===== src/rtl/uart_pkg.sv =====
// rtl/uart_pkg.sv - shared FSM encoding and defaults for the uart_tx arbiter
package uart_pkg;

  localparam int DATA_W_DEF = 8;

  typedef enum logic [1:0] {
    ST_IDLE  = 2'd0,
    ST_START = 2'd1,
    ST_SEND  = 2'd2
  } arb_state_e;

endpackage


===== src/rtl/rr_picker.sv =====
// rtl/rr_picker.sv - combinational round-robin winner search starting after last_grant
module rr_picker #(
  parameter int N = 4
) (
  input  logic [N-1:0]         req_i,
  input  logic [$clog2(N)-1:0] last_grant_i,
  output logic [$clog2(N)-1:0] winner_o,
  output logic                 valid_o
);

  localparam int IW = $clog2(N);

  // Scan offsets from farthest to nearest so the nearest set bit after last_grant wins
  always_comb begin
    int idx;
    idx      = 0;
    winner_o = '0;
    valid_o  = 1'b0;
    for (int k = N; k >= 1; k--) begin
      idx = int'(last_grant_i) + k;
      if (idx >= N) idx = idx - N;
      if (req_i[idx]) begin
        winner_o = IW'(idx);
        valid_o  = 1'b1;
      end
    end
  end

endmodule


===== src/rtl/uart_tx_arbiter.sv =====
// rtl/uart_tx_arbiter.sv - round-robin sharing of one uart_tx; optional grant lock via UART_TX_ARB_LOCK_EN
module uart_tx_arbiter
  import uart_pkg::*;
#(
  parameter int NUM_REQ       = 4,
  parameter int DATA_W        = DATA_W_DEF,
  parameter int START_TIMEOUT = 4096
) (
  input  logic                       clk,
  input  logic                       rst_n,
  input  logic [NUM_REQ-1:0]         req,
  input  logic [NUM_REQ*DATA_W-1:0]  req_data,
`ifdef UART_TX_ARB_LOCK_EN
  input  logic [NUM_REQ-1:0]         req_lock,
`endif
  output logic [NUM_REQ-1:0]         req_ack,
  output logic                       tx_start,
  output logic [DATA_W-1:0]          tx_data,
  input  logic                       tx_busy,
  output logic [$clog2(NUM_REQ)-1:0] grant_id,
  output logic                       arb_busy,
  output logic                       tx_error
);

  localparam int IW = $clog2(NUM_REQ);
  localparam int TW = $clog2(START_TIMEOUT + 1);

  arb_state_e         state_q;
  logic [IW-1:0]      last_grant_q;
  logic [IW-1:0]      grant_id_q;
  logic [NUM_REQ-1:0] req_ack_q;
  logic               tx_start_q;
  logic [DATA_W-1:0]  tx_data_q;
  logic               arb_busy_q;
  logic               tx_error_q;
  logic [TW-1:0]      timer_q;
  logic [TW-1:0]      timer_d;
  logic [IW-1:0]      rr_id;
  logic               rr_vld;
  logic [IW-1:0]      pick_id;
  logic               pick_vld;
  logic               timeout;

  rr_picker #(.N(NUM_REQ)) u_picker (
    .req_i        (req),
    .last_grant_i (last_grant_q),
    .winner_o     (rr_id),
    .valid_o      (rr_vld)
  );

`ifdef UART_TX_ARB_LOCK_EN
  logic lock_q;

  // A held lock re-grants the previous winner while it still has a byte pending
  always_comb begin
    pick_id  = rr_id;
    pick_vld = rr_vld;
    if (lock_q && req[grant_id_q]) begin
      pick_id  = grant_id_q;
      pick_vld = 1'b1;
    end
  end
`else
  // Plain round-robin selection
  always_comb begin
    pick_id  = rr_id;
    pick_vld = rr_vld;
  end
`endif

  // Start-wait timer: counts only in START and saturates at all-ones
  always_comb begin
    timer_d = timer_q;
    if (timer_q != {TW{1'b1}}) timer_d = timer_q + 1'b1;
  end

  assign timeout = (timer_q == TW'(START_TIMEOUT - 1));

  // Arbitration FSM with registered outputs
  always_ff @(posedge clk or negedge rst_n) begin
    if (!rst_n) begin
      state_q      <= ST_IDLE;
      last_grant_q <= IW'(NUM_REQ - 1);
      grant_id_q   <= '0;
      req_ack_q    <= '0;
      tx_start_q   <= 1'b0;
      tx_data_q    <= '0;
      arb_busy_q   <= 1'b0;
      tx_error_q   <= 1'b0;
      timer_q      <= '0;
`ifdef UART_TX_ARB_LOCK_EN
      lock_q       <= 1'b0;
`endif
    end else begin
      req_ack_q  <= '0;
      tx_error_q <= 1'b0;
      case (state_q)
        ST_IDLE: begin
          timer_q <= '0;
          if (!tx_busy && pick_vld) begin
            tx_data_q  <= req_data[pick_id*DATA_W +: DATA_W];
            req_ack_q  <= NUM_REQ'(1) << pick_id;
            grant_id_q <= pick_id;
            tx_start_q <= 1'b1;
            arb_busy_q <= 1'b1;
            state_q    <= ST_START;
`ifdef UART_TX_ARB_LOCK_EN
            lock_q     <= 1'b0;
`endif
          end
        end
        ST_START: begin
          if (tx_busy) begin
            tx_start_q <= 1'b0;
            timer_q    <= '0;
            state_q    <= ST_SEND;
          end else if (timeout) begin
            tx_start_q <= 1'b0;
            tx_error_q <= 1'b1;
            arb_busy_q <= 1'b0;
            timer_q    <= '0;
            state_q    <= ST_IDLE;
          end else begin
            timer_q <= timer_d;
          end
        end
        ST_SEND: begin
          if (!tx_busy) begin
            arb_busy_q <= 1'b0;
            state_q    <= ST_IDLE;
`ifdef UART_TX_ARB_LOCK_EN
            if (req_lock[grant_id_q]) begin
              lock_q <= 1'b1;
            end else begin
              lock_q       <= 1'b0;
              last_grant_q <= grant_id_q;
            end
`else
            last_grant_q <= grant_id_q;
`endif
          end
        end
        default: state_q <= ST_IDLE;
      endcase
    end
  end

  assign req_ack  = req_ack_q;
  assign tx_start = tx_start_q;
  assign tx_data  = tx_data_q;
  assign grant_id = grant_id_q;
  assign arb_busy = arb_busy_q;
  assign tx_error = tx_error_q;

endmodule

===== config.mk =====
export PLATFORM = ihp-sg13g2
export DESIGN_NAME = uart_tx_arbiter
export DESIGN_NICKNAME = d
export VERILOG_FILES = /design/src/rtl/uart_pkg.sv /design/src/rtl/rr_picker.sv /design/src/rtl/uart_tx_arbiter.sv
export SDC_FILE = /design/constraint.sdc
export NUM_CORES = 1
export LEC_CHECK = 0
export BUFFER_PORTS_ARGS = -buffer_cell sg13g2_buf_2
export CORE_MARGIN = 35
export CORE_UTILIZATION = 45
export CTS_BUF_LIST = sg13g2_buf_8
export DETAILED_ROUTE_END_ITERATION = 10
export PLACE_DENSITY_LB_ADDON = 0.12
export SYNTH_ARGS = -nofsm -noshare
export SYNTH_HDL_FRONTEND = slang
export SYNTH_SLANG_ARGS = --single-unit

===== constraint.sdc =====
create_clock -name clk -period 1.6 [get_ports clk]
set_input_delay 0.08 -clock clk [delete_from_list [all_inputs] [get_ports clk]]
set_output_delay 0.08 -clock clk [all_outputs]
set_load 0.005 [all_outputs]

==> results of run 1 <==
==> stage by stage <==
stage / worst slack [ps] / instance area, sq um / std cells / hold WS [ps] / util (%)
finish: 218.1 / 4097 / 279 / 77.00 / 60.75
global route: 73.97 / 4097 / 279 / 75.48 / 60.75
CTS: 187.0 / 4097 / 279 / 68.32 / 60.75
detailed placement: 194.7 / 3852 / 264 / 246.4 / 57.12
global placement: 281.6 / 3852 / 264 / 253.4 / 57.12
floorplan: 464.8 / 3255 / 197 / 138.7 / -
==> per-layer routing <==
layer / part of all wire, % / up-vias
Metal5: 0 / -
Metal4: 0.34 / 0
Metal3: 42 / 12
Metal2: 58 / 690
Metal1: - / 875
==> Yosys cell counts (all sizes together) <==
master	instances
nand4	2
a22oi	10
a21oi	19
nor3	4
nand2	30
nand2b	7
nor2b	1
or4	1
and3	2
nor4	1
o21ai	14
buf	6
a221oi	2
nand3	11
dfrbpq	34
and2	7
nor2	16
or2	1
mux2	17
inv	9
xor2	1
a21o	2
==> cell families after synthesis <==
kind of cell,after synthesis
xor+xnor,1
simple gates,83
compound gates,47
flops,34
mux,17
buf+inv,15
==> report_power, final <==
group	internal, mW	switching [mW]
Sequential	1.41	0.0798
Clock	0.423	0.235
Combinational	0.334	0.284
==> sequential cells by signal, indices dropped and copies added, names as in the netlist <==
signal        cells
req_ack           4
tx_error          1
grant_id          2
state_q           2
last_grant_q      2
tx_start          1
arb_busy          1
tx_data           8
timer_q          13
==> cell usage in the layout, fill, tap and decap left out, types with 3 or more instances in the layout <==
cell / n
sg13g2_inv_1: 15
sg13g2_buf_2: 55
sg13g2_dfrbpq_1: 34
sg13g2_o21ai_1: 14
sg13g2_nand2b_1: 7
sg13g2_buf_8: 10
sg13g2_a21oi_1: 19
sg13g2_mux2_1: 17
sg13g2_buf_1: 17
sg13g2_nand2_1: 29
sg13g2_nor3_1: 3
sg13g2_and2_1: 7
sg13g2_nor2_1: 14
sg13g2_a22oi_1: 10
sg13g2_nand3_1: 11
==> worst min-delay path by stage <==
stage                        from          to  slack [ps]  cells past startpoint
final                     tx_busy  state_q[0]          80                      2
after global routing      tx_busy  state_q[0]          80                      2
after CTS                 tx_busy  state_q[0]          70                      2
after detailed placement  tx_busy  state_q[0]         250                      2
after global placement    tx_busy  state_q[0]         250                      2
after floorplan           tx_busy  state_q[0]         140                      1
==> area by class of cell <==
class                   instances  area (sq um)  area share (%)
repair buffers                 73         645.9           15.77
flip-flops and latches         34          1666           40.66
multi-input cells             148          1491           36.40
clock buffers                   9         212.3           5.182
inverters                       9         48.99           1.196
clock inverters                 6         32.66          0.7972
==> critical path, cell delays in order, from the launching register on <==
cell and delay (ps):
sg13g2_dfrbpq_1 180, sg13g2_and2_1 100, sg13g2_nand2b_1 90, sg13g2_a221oi_1 380, sg13g2_buf_1 210, sg13g2_mux2_1 180, sg13g2_a22oi_1 70, sg13g2_nand2_1 60
==> impl_metrics.env, run 1 <==
export IMPL_worst_setup_hold_path_clk_slew_ps=30
export IMPL_critical_path_max_fanout=6
export IMPL_hold_path_class="input port to flop"
export IMPL_clock_h_tree_levels=3
export IMPL_powerDensity_mw_per_mm2=675.0
export IMPL_report_power_total_mw=2.766
export IMPL_diodes=0
export IMPL_crit_type="flop to flop"
export IMPL_number_of_cts_inserted_buffers=9
export IMPL_cts_repair_resized=0
export IMPL_synthDominantCellAreaShare_pct=51.18
export IMPL_detailroute_wirelength_metal4_um=25
export IMPL_synth_largest_area_cell="sg13g2_dfrbpq_1"
export IMPL_setup_tns_ps=0
export IMPL_grtUsageTotal_pct=4.165
export IMPL_holdBufCountCts=0
export IMPL_number_of_placed_i_o_pins=56
export IMPL_max_freq_mhz=723.6
export IMPL_use_metal4_pct=0
export IMPL_timing_critical_path_from="last_grant_q[0]"
export IMPL_clock_sinks=34
export IMPL_cap_viol_max_count=0
export IMPL_yosys_cell_types_count=26
export IMPL_synthTopCellsByArea="sg13g2_dfrbpq_1, sg13g2_mux2_1, sg13g2_nand2_1"
export IMPL_die_height_um=155.1
export IMPL_maximum_buffer_depth_of_the_clock_tree=2
export IMPL_timing_max_transition_violations_final=0
export IMPL_synth_comb_area_leader="simple AND/OR/NAND/NOR gates"
export IMPL_floorplan_initialDensity_pct=48.26
export IMPL_required_ps=1650
export IMPL_synthesis_instances=197
export IMPL_drt_wl_cell_um=26.44
export IMPL_synth_seq_area_share_pct=51.18
export IMPL_number_of_global_route_vias_before_repair=1621
export IMPL_status="complete, no violations"
export IMPL_route_metal3_wl_mm=3.063
export IMPL_globalRoute_busiestLayer="Metal2"
export IMPL_drt_pre_antenna_iters=4
export IMPL_shortest_period_the_worst_path_allows_ps=1382
export IMPL_rr_endpoint="tx_data[0]"
export IMPL_drt_iter0_markers=74
export IMPL_drcViolationCount=0
export IMPL_mappedNetlistNets=236
export IMPL_grt_first_pass_wirelength_mm=10.92
export IMPL_unrepaired_setup_endpoints_after_global_routing="no"
export IMPL_finalWirelength_mm=7.377
export IMPL_yosys_warnings=1
export IMPL_cts_repair_timing_setup_buffer_count=0
export IMPL_synthXorXnorAreaFrac_pct=0.4460
export IMPL_cts_root_buffer_cell="sg13g2_buf_8"
export IMPL_worstRegToRegCells=7
export IMPL_route_vias_total=1577
export IMPL_compound_gate_fraction_of_synth_area_pct=14.20
export IMPL_tritoncts="done"
export IMPL_number_of_max_fanout_violations_in_the_final_report=0
export IMPL_critical_path_reg2reg_startpoint="last_grant_q[0]"
export IMPL_coreArea_sq_mm=0.006744
export IMPL_critPathArrivalTime_ps=1430
export IMPL_synthesis_area_per_instance_sq_um=16.52
export IMPL_grt_metal2_usage_pct=10.55
export IMPL_hpwlAfterDp_mm=6.158
export IMPL_vias_per_cell=5.652
export IMPL_filler_cell_count=372
export IMPL_worst_ir_drop_vdd_v=0.004391
export IMPL_synth_simple_gate_area_share_pct=21.69
export IMPL_share_of_post_route_cells_with_drive_strength_above_1_pct=24.73
export IMPL_max_slew_margin_rel_pct=82.16
export IMPL_area_growth_pct=25.86
export IMPL_clock_skew_ps=3.478
export IMPL_synth_cell_area_sq_mm=0.003255
export IMPL_well_tap_count=0
export IMPL_setup_worst_path_end_class="flop"
export IMPL_route_antenna_remaining_nets=0
export IMPL_nets=314
export IMPL_antenna_found_initial=0
export IMPL_grt_max_degree=9
export IMPL_power_leakage_nw=187.7
export IMPL_synth_mux_area_share_pct=9.477
export IMPL_chipWidth_um=155.1
export IMPL_final_min_period_over_clock_period_pct=86.37
export IMPL_wl_metal2_mm=4.287
export IMPL_worstSetupEndpoint="tx_data[0]"
export IMPL_tightestPinTransition_ps=447.3
export IMPL_global_route_overflow_total=0
export IMPL_synth_seq_cells=34
export IMPL_gp_congestion=0.5291
export IMPL_portBuffers=55
export IMPL_grt_use_metal3_pct=6.522
export IMPL_finalSetupViolCount=0
export IMPL_die_area_sq_mm=0.02404
export IMPL_regToRegSetupSlack_ps=220
export IMPL_timing_hold_violations_final=0
export IMPL_num_rows=21
export IMPL_worstSetupStartpointType="flop"
export IMPL_worstSkewPairLatency_ps=170
Power figures use the tool's default switching activity.
==> inputs of run 2 (changes only) <==
--- a/config.mk
+++ b/config.mk
@@ -7,7 +7,7 @@
 export LEC_CHECK = 0
 export BUFFER_PORTS_ARGS = -buffer_cell sg13g2_buf_2
 export CORE_MARGIN = 35
-export CORE_UTILIZATION = 45
+export CORE_UTILIZATION = 58
 export CTS_BUF_LIST = sg13g2_buf_8
 export DETAILED_ROUTE_END_ITERATION = 10
 export PLACE_DENSITY_LB_ADDON = 0.12
==> constraint.sdc (replaced) <==
create_clock -name clk -period 1.64 [get_ports clk]
set_input_delay 0.082 -clock clk [delete_from_list [all_inputs] [get_ports clk]]
set_output_delay 0.082 -clock clk [all_outputs]
set_load 0.005 [all_outputs]
==> run 2 against run 1 <==
Against the previous run: global-route usage increased by 0.51 points; critical path depth is 1 higher; combinational power decreased by 5.5%; non-clock buffer count unchanged; sequential power hardly changed; maximum frequency increased by 2.6%; utilization grew 16 points; setup slack improved by 75 ps; register-to-register slack better by 80 ps; cell count did not move; clock power shrank 2%; critical endpoint is now tx_data[7]; largest cell class unchanged; largest power group unchanged.
==> impl_metrics.env, run 2 (synthesis results as in run 1) <==
export IMPL_number_of_global_route_vias_before_repair=1573
export IMPL_hpwlAfterDp_mm=6.104
export IMPL_power_leakage_nw=104.6
export IMPL_required_ps=1690
export IMPL_clock_skew_ps=1.475
export IMPL_gp_congestion=0.5664
export IMPL_final_min_period_over_clock_period_pct=82.11
export IMPL_filler_cell_count=247
export IMPL_p_switching_uw=590.5
export IMPL_detailedPlace_worstSlack_ps=304.3
export IMPL_area_growth_pct=25.42
export IMPL_nets=314
export IMPL_well_tap_count=0
export IMPL_grt_max_degree=9
export IMPL_route_vias_total=1626
export IMPL_crit_type="flop to flop"
export IMPL_worstHoldPathCells=2
export IMPL_holdBufCountCts=0
export IMPL_global_route_overflow_total=0
export IMPL_critical_path_max_fanout=8
export IMPL_clock_sinks=34
export IMPL_finalWirelength_mm=7.383
export IMPL_final_hold_worst_slack_ps=91.87
export IMPL_drt_wl_cell_um=26.46
export IMPL_route_antenna_remaining_nets=0
export IMPL_multi_input_comb_area_sq_mm=0.001491
export IMPL_p_int_mw=2.097
export IMPL_number_of_cts_inserted_buffers=9
export IMPL_tightestPinTransition_ps=269.4
export IMPL_unrepaired_setup_endpoints_after_global_routing="no"
export IMPL_timing_hold_violations_final=0
export IMPL_final_cell_mix="sg13g2_buf_2, sg13g2_dfrbpq_1, sg13g2_nand2_1, sg13g2_a21oi_1"
export IMPL_powerDensity_mw_per_mm2=658.3
export IMPL_detailroute_wirelength_metal4_um=127
export IMPL_vias_per_cell=5.828
export IMPL_worstSkewPairLatency_ps=160
export IMPL_maximum_buffer_depth_of_the_clock_tree=2
export IMPL_clock_h_tree_levels=3
export IMPL_drcViolationCount=0
export IMPL_rr_endpoint="tx_data[7]"
export IMPL_chipWidth_um=144.9
export IMPL_max_freq_mhz=742.6
export IMPL_switching_power_as_a_share_of_total_power_pct=21.97
export IMPL_die_height_um=144.9
export IMPL_die_area_sq_mm=0.02100
export IMPL_sequential_fraction_of_design_power_pct=54.3
export IMPL_cap_viol_max_count=0
export IMPL_number_of_placed_i_o_pins=56
export IMPL_setup_worst_path_end_class="flop"
export IMPL_route_metal3_wl_mm=3.144
export IMPL_hold_path_class="input port to flop"
export IMPL_worst_ir_drop_vdd_v=0.009458
export IMPL_worstSetupStartpointType="flop"
export IMPL_floorplan_initialDensity_pct=60.92
export IMPL_comb_power_share_pct=21.7
export IMPL_worst_hold_path_endpoint="state_q[0]"
export IMPL_setup_tns_ps=0
export IMPL_max_slew_margin_rel_pct=89.26
export IMPL_finalSetupViolCount=0
export IMPL_mostFrequentLayoutCell="sg13g2_buf_2"
export IMPL_timing_max_transition_violations_final=0
export IMPL_critical_path_reg2reg_startpoint="last_grant_q[0]"
export IMPL_number_of_max_fanout_violations_in_the_final_report=0
export IMPL_cts_repair_resized=0
export IMPL_holdCritStartpoint="tx_busy"
export IMPL_shortest_period_the_worst_path_allows_ps=1347
export IMPL_worst_setup_hold_path_clk_slew_ps=30
export IMPL_grtUsageTotal_pct=4.677
export IMPL_cts_root_buffer_cell="sg13g2_buf_8"
export IMPL_drt_iter0_markers=150
export IMPL_setup_ws_ps=293.4
export IMPL_regArea_sq_mm=0.001666
export IMPL_max_flop_register="timer_q"
export IMPL_status="complete, no violations"
export IMPL_antenna_found_initial=0
export IMPL_portBuffers=55
export IMPL_wl_metal2_mm=4.111
export IMPL_worstRegToRegCells=8
export IMPL_diodes=0
export IMPL_layout_cells_non_filler=279
export IMPL_drt_pre_antenna_iters=4
export IMPL_place_detailed_instances=264
export IMPL_cts_repair_timing_setup_buffer_count=0
export IMPL_largest_reg_flops=13
export IMPL_tritoncts="done"
export IMPL_share_of_post_route_cells_with_drive_strength_above_1_pct=24.73
export IMPL_coreArea_sq_mm=0.005343
export IMPL_clock_power_share_pct=23.9
export IMPL_num_rows=19
export IMPL_critPathArrivalTime_ps=1390
export IMPL_regToRegSetupSlack_ps=290
export IMPL_grt_first_pass_wirelength_mm=10.85
-- run 2: cell count changes in the layout (fill, tap and decap cells not counted) --
cell          change
sg13g2_buf_8      -1
sg13g2_buf_2      +1
-- run 2: layout make-up --
cell class | instances | share of cell area (%)
Inverter | 9 | 1.200
Clock inverter | 6 | 0.8000
Multi-Input combinational cell | 148 | 36.53
Timing Repair Buffer | 73 | 15.47
Sequential cell | 34 | 40.80
Clock buffer | 9 | 5.200
-- run 2: how the worst max path moves through the flow --
stage,start,end,slack (ps),depth (start not counted)
after floorplan,last_grant_q[0],tx_data[0],500,7
after global placement,last_grant_q[0],tx_data[7],320,8
after detailed placement,last_grant_q[0],tx_data[7],300,8
after CTS,last_grant_q[0],tx_data[6],300,8
after global routing,last_grant_q[0],tx_data[6],200,8
final,last_grant_q[0],tx_data[7],290,8
-- run 2: through the flow --
stage / utilization, % / area (sq um) / total power, mW
after floorplan: - / 3255 / 1.793
after global placement: 71.82 / 3837 / 2.042
after detailed placement: 71.82 / 3837 / 2.063
after CTS: 76.40 / 4082 / 2.709
after global routing: 76.40 / 4082 / 2.813
final: 76.40 / 4082 / 2.687
-- run 2: power groups by stage --
| stage | clock, mW | combinational, mW | sequential (mW) |
|---|---|---|---|
| CTS | 0.654 | 0.592 | 1.46 |
| finish | 0.643 | 0.584 | 1.46 |
| floorplan | 0 | 0.342 | 1.45 |
| detailed placement | 0 | 0.595 | 1.47 |
| global placement | 0 | 0.578 | 1.46 |
| global route | 0.689 | 0.648 | 1.48 |
-- run 2: metal layers --
| metal | up-vias | global-route usage, % | part of all wire (%) |
|---|---|---|---|
| Metal2 | 727 | 11.97 | 56 |
| Metal4 | 0 | 0 | 1.7 |
| Metal5 | - | 0 | 0 |
| Metal3 | 24 | 7.234 | 43 |
| Metal1 | 875 | - | - |
-- run 2: worst max-delay path, stage by stage (launching register included) --
cell and delay [ps]:
sg13g2_dfrbpq_1 180, sg13g2_and2_1 100, sg13g2_nand2b_1 90, sg13g2_a221oi_1 120
sg13g2_buf_2 160, sg13g2_buf_1 220, sg13g2_mux2_1 210, sg13g2_a22oi_1 70
sg13g2_nand2_1 60
==> inputs of run 3 (changes only) <==
--- a/config.mk
+++ b/config.mk
@@ -7,7 +7,7 @@
 export LEC_CHECK = 0
 export BUFFER_PORTS_ARGS = -buffer_cell sg13g2_buf_2
 export CORE_MARGIN = 35
-export CORE_UTILIZATION = 58
+export CORE_UTILIZATION = 54
 export CTS_BUF_LIST = sg13g2_buf_8
 export DETAILED_ROUTE_END_ITERATION = 10
 export PLACE_DENSITY_LB_ADDON = 0.12
==> constraint.sdc (replaced) <==
create_clock -name clk -period 1.4 [get_ports clk]
set_input_delay 0.07 -clock clk [delete_from_list [all_inputs] [get_ports clk]]
set_output_delay 0.07 -clock clk [all_outputs]
set_load 0.005 [all_outputs]
==> run 3 against run 2 <==
Against the previous run: setup slack lost 160 ps; maximum frequency rose by 6.0%; non-clock buffer count grew 1; wire length decreased by 0.72%; critical path type unchanged; largest cell class unchanged; largest power group unchanged.
==> impl_metrics.env, run 3 (synthesis results as in run 1) <==
export IMPL_clock_h_tree_levels=3
export IMPL_diodes=0
export IMPL_grtUsageTotal_pct=4.553
export IMPL_holdBufCountCts=0
export IMPL_route_antenna_remaining_nets=0
export IMPL_grt_max_degree=9
export IMPL_cell_class_contributing_the_biggest_share_of_worst_path_delay="simple AND/OR/NAND/NOR gates"
export IMPL_crit_top_cell="sg13g2_nand3_1"
export IMPL_gp_congestion=0.5532
export IMPL_worst_setup_hold_path_clk_slew_ps=30
export IMPL_setup_worst_path_end_class="flop"
export IMPL_timing_hold_violations_final=0
export IMPL_max_freq_mhz=787.5
export IMPL_required_ps=1450
export IMPL_cpMaxStageDelayCell="sg13g2_nor3_2"
export IMPL_cap_viol_max_count=0
export IMPL_global_route_overflow_total=0
export IMPL_worstSetupStartpointType="flop"
export IMPL_final_cell_mix="sg13g2_buf_2, sg13g2_dfrbpq_1, sg13g2_nand2_1, sg13g2_a21oi_1, sg13g2_mux2_1"
export IMPL_area_growth_pct=26.14
export IMPL_maximum_buffer_depth_of_the_clock_tree=2
export IMPL_number_of_max_fanout_violations_in_the_final_report=0
export IMPL_num_rows=19
export IMPL_crit_path_max_incr_delay_ps=240
export IMPL_max_slew_margin_rel_pct=88.72
export IMPL_finalWirelength_mm=7.330
export IMPL_finalSetupViolCount=0
export IMPL_crit_type="flop to flop"
export IMPL_largest_reg_flops=13
export IMPL_route_vias_total=1588
export IMPL_critical_path_n_buffers_inverters=0
export IMPL_well_tap_count=0
export IMPL_final_hold_worst_slack_ps=71.54
export IMPL_critical_path_cell_chain="nand3_1 -> nor3_2 -> nand2_2 -> nand3_1 -> mux2_1 -> a21o_1"
export IMPL_drt_iter0_markers=95
export IMPL_coreArea_sq_mm=0.005550
export IMPL_drt_wl_cell_um=26.18
export IMPL_grt_first_pass_wirelength_mm=10.88
export IMPL_drt_pre_antenna_iters=4
export IMPL_floorplan_initialDensity_pct=58.65
export IMPL_worst_ir_drop_vdd_v=0.004680
export IMPL_final_min_period_over_clock_period_pct=90.71
export IMPL_cts_root_buffer_cell="sg13g2_buf_8"
export IMPL_max_flop_register="timer_q"
export IMPL_clock_sinks=34
export IMPL_die_area_sq_mm=0.02180
export IMPL_shortest_period_the_worst_path_allows_ps=1270
export IMPL_worstSkewPairLatency_ps=170
export IMPL_hpwlAfterDp_mm=6.010
export IMPL_power_leakage_nw=116.6
export IMPL_mostFrequentLayoutCell="sg13g2_buf_2"
export IMPL_setup_tns_ps=0
export IMPL_nets=315
export IMPL_regToRegSetupSlack_ps=130
export IMPL_die_height_um=147.6
export IMPL_antenna_found_initial=0
export IMPL_powerDensity_mw_per_mm2=768.1
export IMPL_number_of_global_route_vias_before_repair=1659
export IMPL_vias_per_cell=5.671
export IMPL_critPathArrivalTime_ps=1320
export IMPL_critical_path_max_fanout=7
export IMPL_tritoncts="done"
export IMPL_share_of_post_route_cells_with_drive_strength_above_1_pct=25.71
export IMPL_timing_max_transition_violations_final=0
export IMPL_hold_path_class="input port to flop"
export IMPL_clock_skew_ps=2.300
export IMPL_portBuffers=55
export IMPL_status="complete, no violations"
export IMPL_unrepaired_setup_endpoints_after_global_routing="no"
export IMPL_number_of_cts_inserted_buffers=9
export IMPL_number_of_placed_i_o_pins=56
export IMPL_drcViolationCount=0
export IMPL_tightestPinTransition_ps=282.8
export IMPL_chipWidth_um=147.6
==> run 3: changes by cell type in the layout (fill, tap and decap cells not counted), sizes merged <==
cell  change
buf       +1
==> run 3: metrics by stage <==
| stage | instances | instance area [sq um] | power, mW | utilization (%) | worst slack, ps |
|---|---|---|---|---|---|
| after floorplan | 197 | 3255 | 2.100 | - | 264.8 |
| after global routing | 280 | 4106 | 3.293 | 73.98 | 36.16 |
| after global placement | 264 | 3847 | 2.404 | 69.30 | 160.3 |
| after CTS | 279 | 4091 | 3.176 | 73.72 | 76.22 |
| after detailed placement | 264 | 3847 | 2.412 | 69.30 | 81.41 |
| final | 280 | 4106 | 3.154 | 73.98 | 130.1 |
==> run 3: worst paths after layout <==
kind                              from           to  depth (start not counted)
max                         timer_q[0]   timer_q[2]                          6
min                            tx_busy   state_q[0]                          2
max reg2reg                 timer_q[0]   timer_q[2]                          6
min reg2reg                timer_q[10]  timer_q[10]                          2
max in group asynchronous        rst_n   timer_q[7]                          2
min in group asynchronous        rst_n     tx_start                          1
==> run 3: cell type report <==
type | instances | area [sq um]
Sequential cell | 34 | 1666
Multi-Input combinational cell | 148 | 1491
Fill cell | 253 | 1444
Timing Repair Buffer | 74 | 655.0
Clock buffer | 9 | 212.3
Inverter | 9 | 48.99
Clock inverter | 6 | 32.66
==> run 3: power by group <==
| group | switching (mW) | internal (mW) |
|---|---|---|
| clock | 0.271 | 0.484 |
| combinational | 0.322 | 0.370 |
| sequential | 0.0964 | 1.61 |
==> run 3: per-layer routing <==
| layer | up-vias | wire, um | global-route usage, % |
|---|---|---|---|
| Metal1 | 885 | - | - |
| Metal2 | 697 | 3614 | 9.830 |
| Metal3 | 6 | 3696 | 8.486 |
| Metal4 | 0 | 19 | 0 |
| Metal5 | - | 0 | 0 |
==> run 3: timing repair <==
| item | CTS | global route |
|---|---|---|
| setup buffers | 0 | 1 |
| setup endpoints to repair | 0 | 2 |
| resized for setup | 0 | 0 |
==> run 3: worst register-to-register path, stage delays in order, from the launching register on <==
cell	delay, ps
sg13g2_dfrbpq_1	220
sg13g2_nand3_1	170
sg13g2_nor3_2	240
sg13g2_nand2_2	150
sg13g2_nand3_1	90
sg13g2_mux2_1	170
sg13g2_a21o_1	110
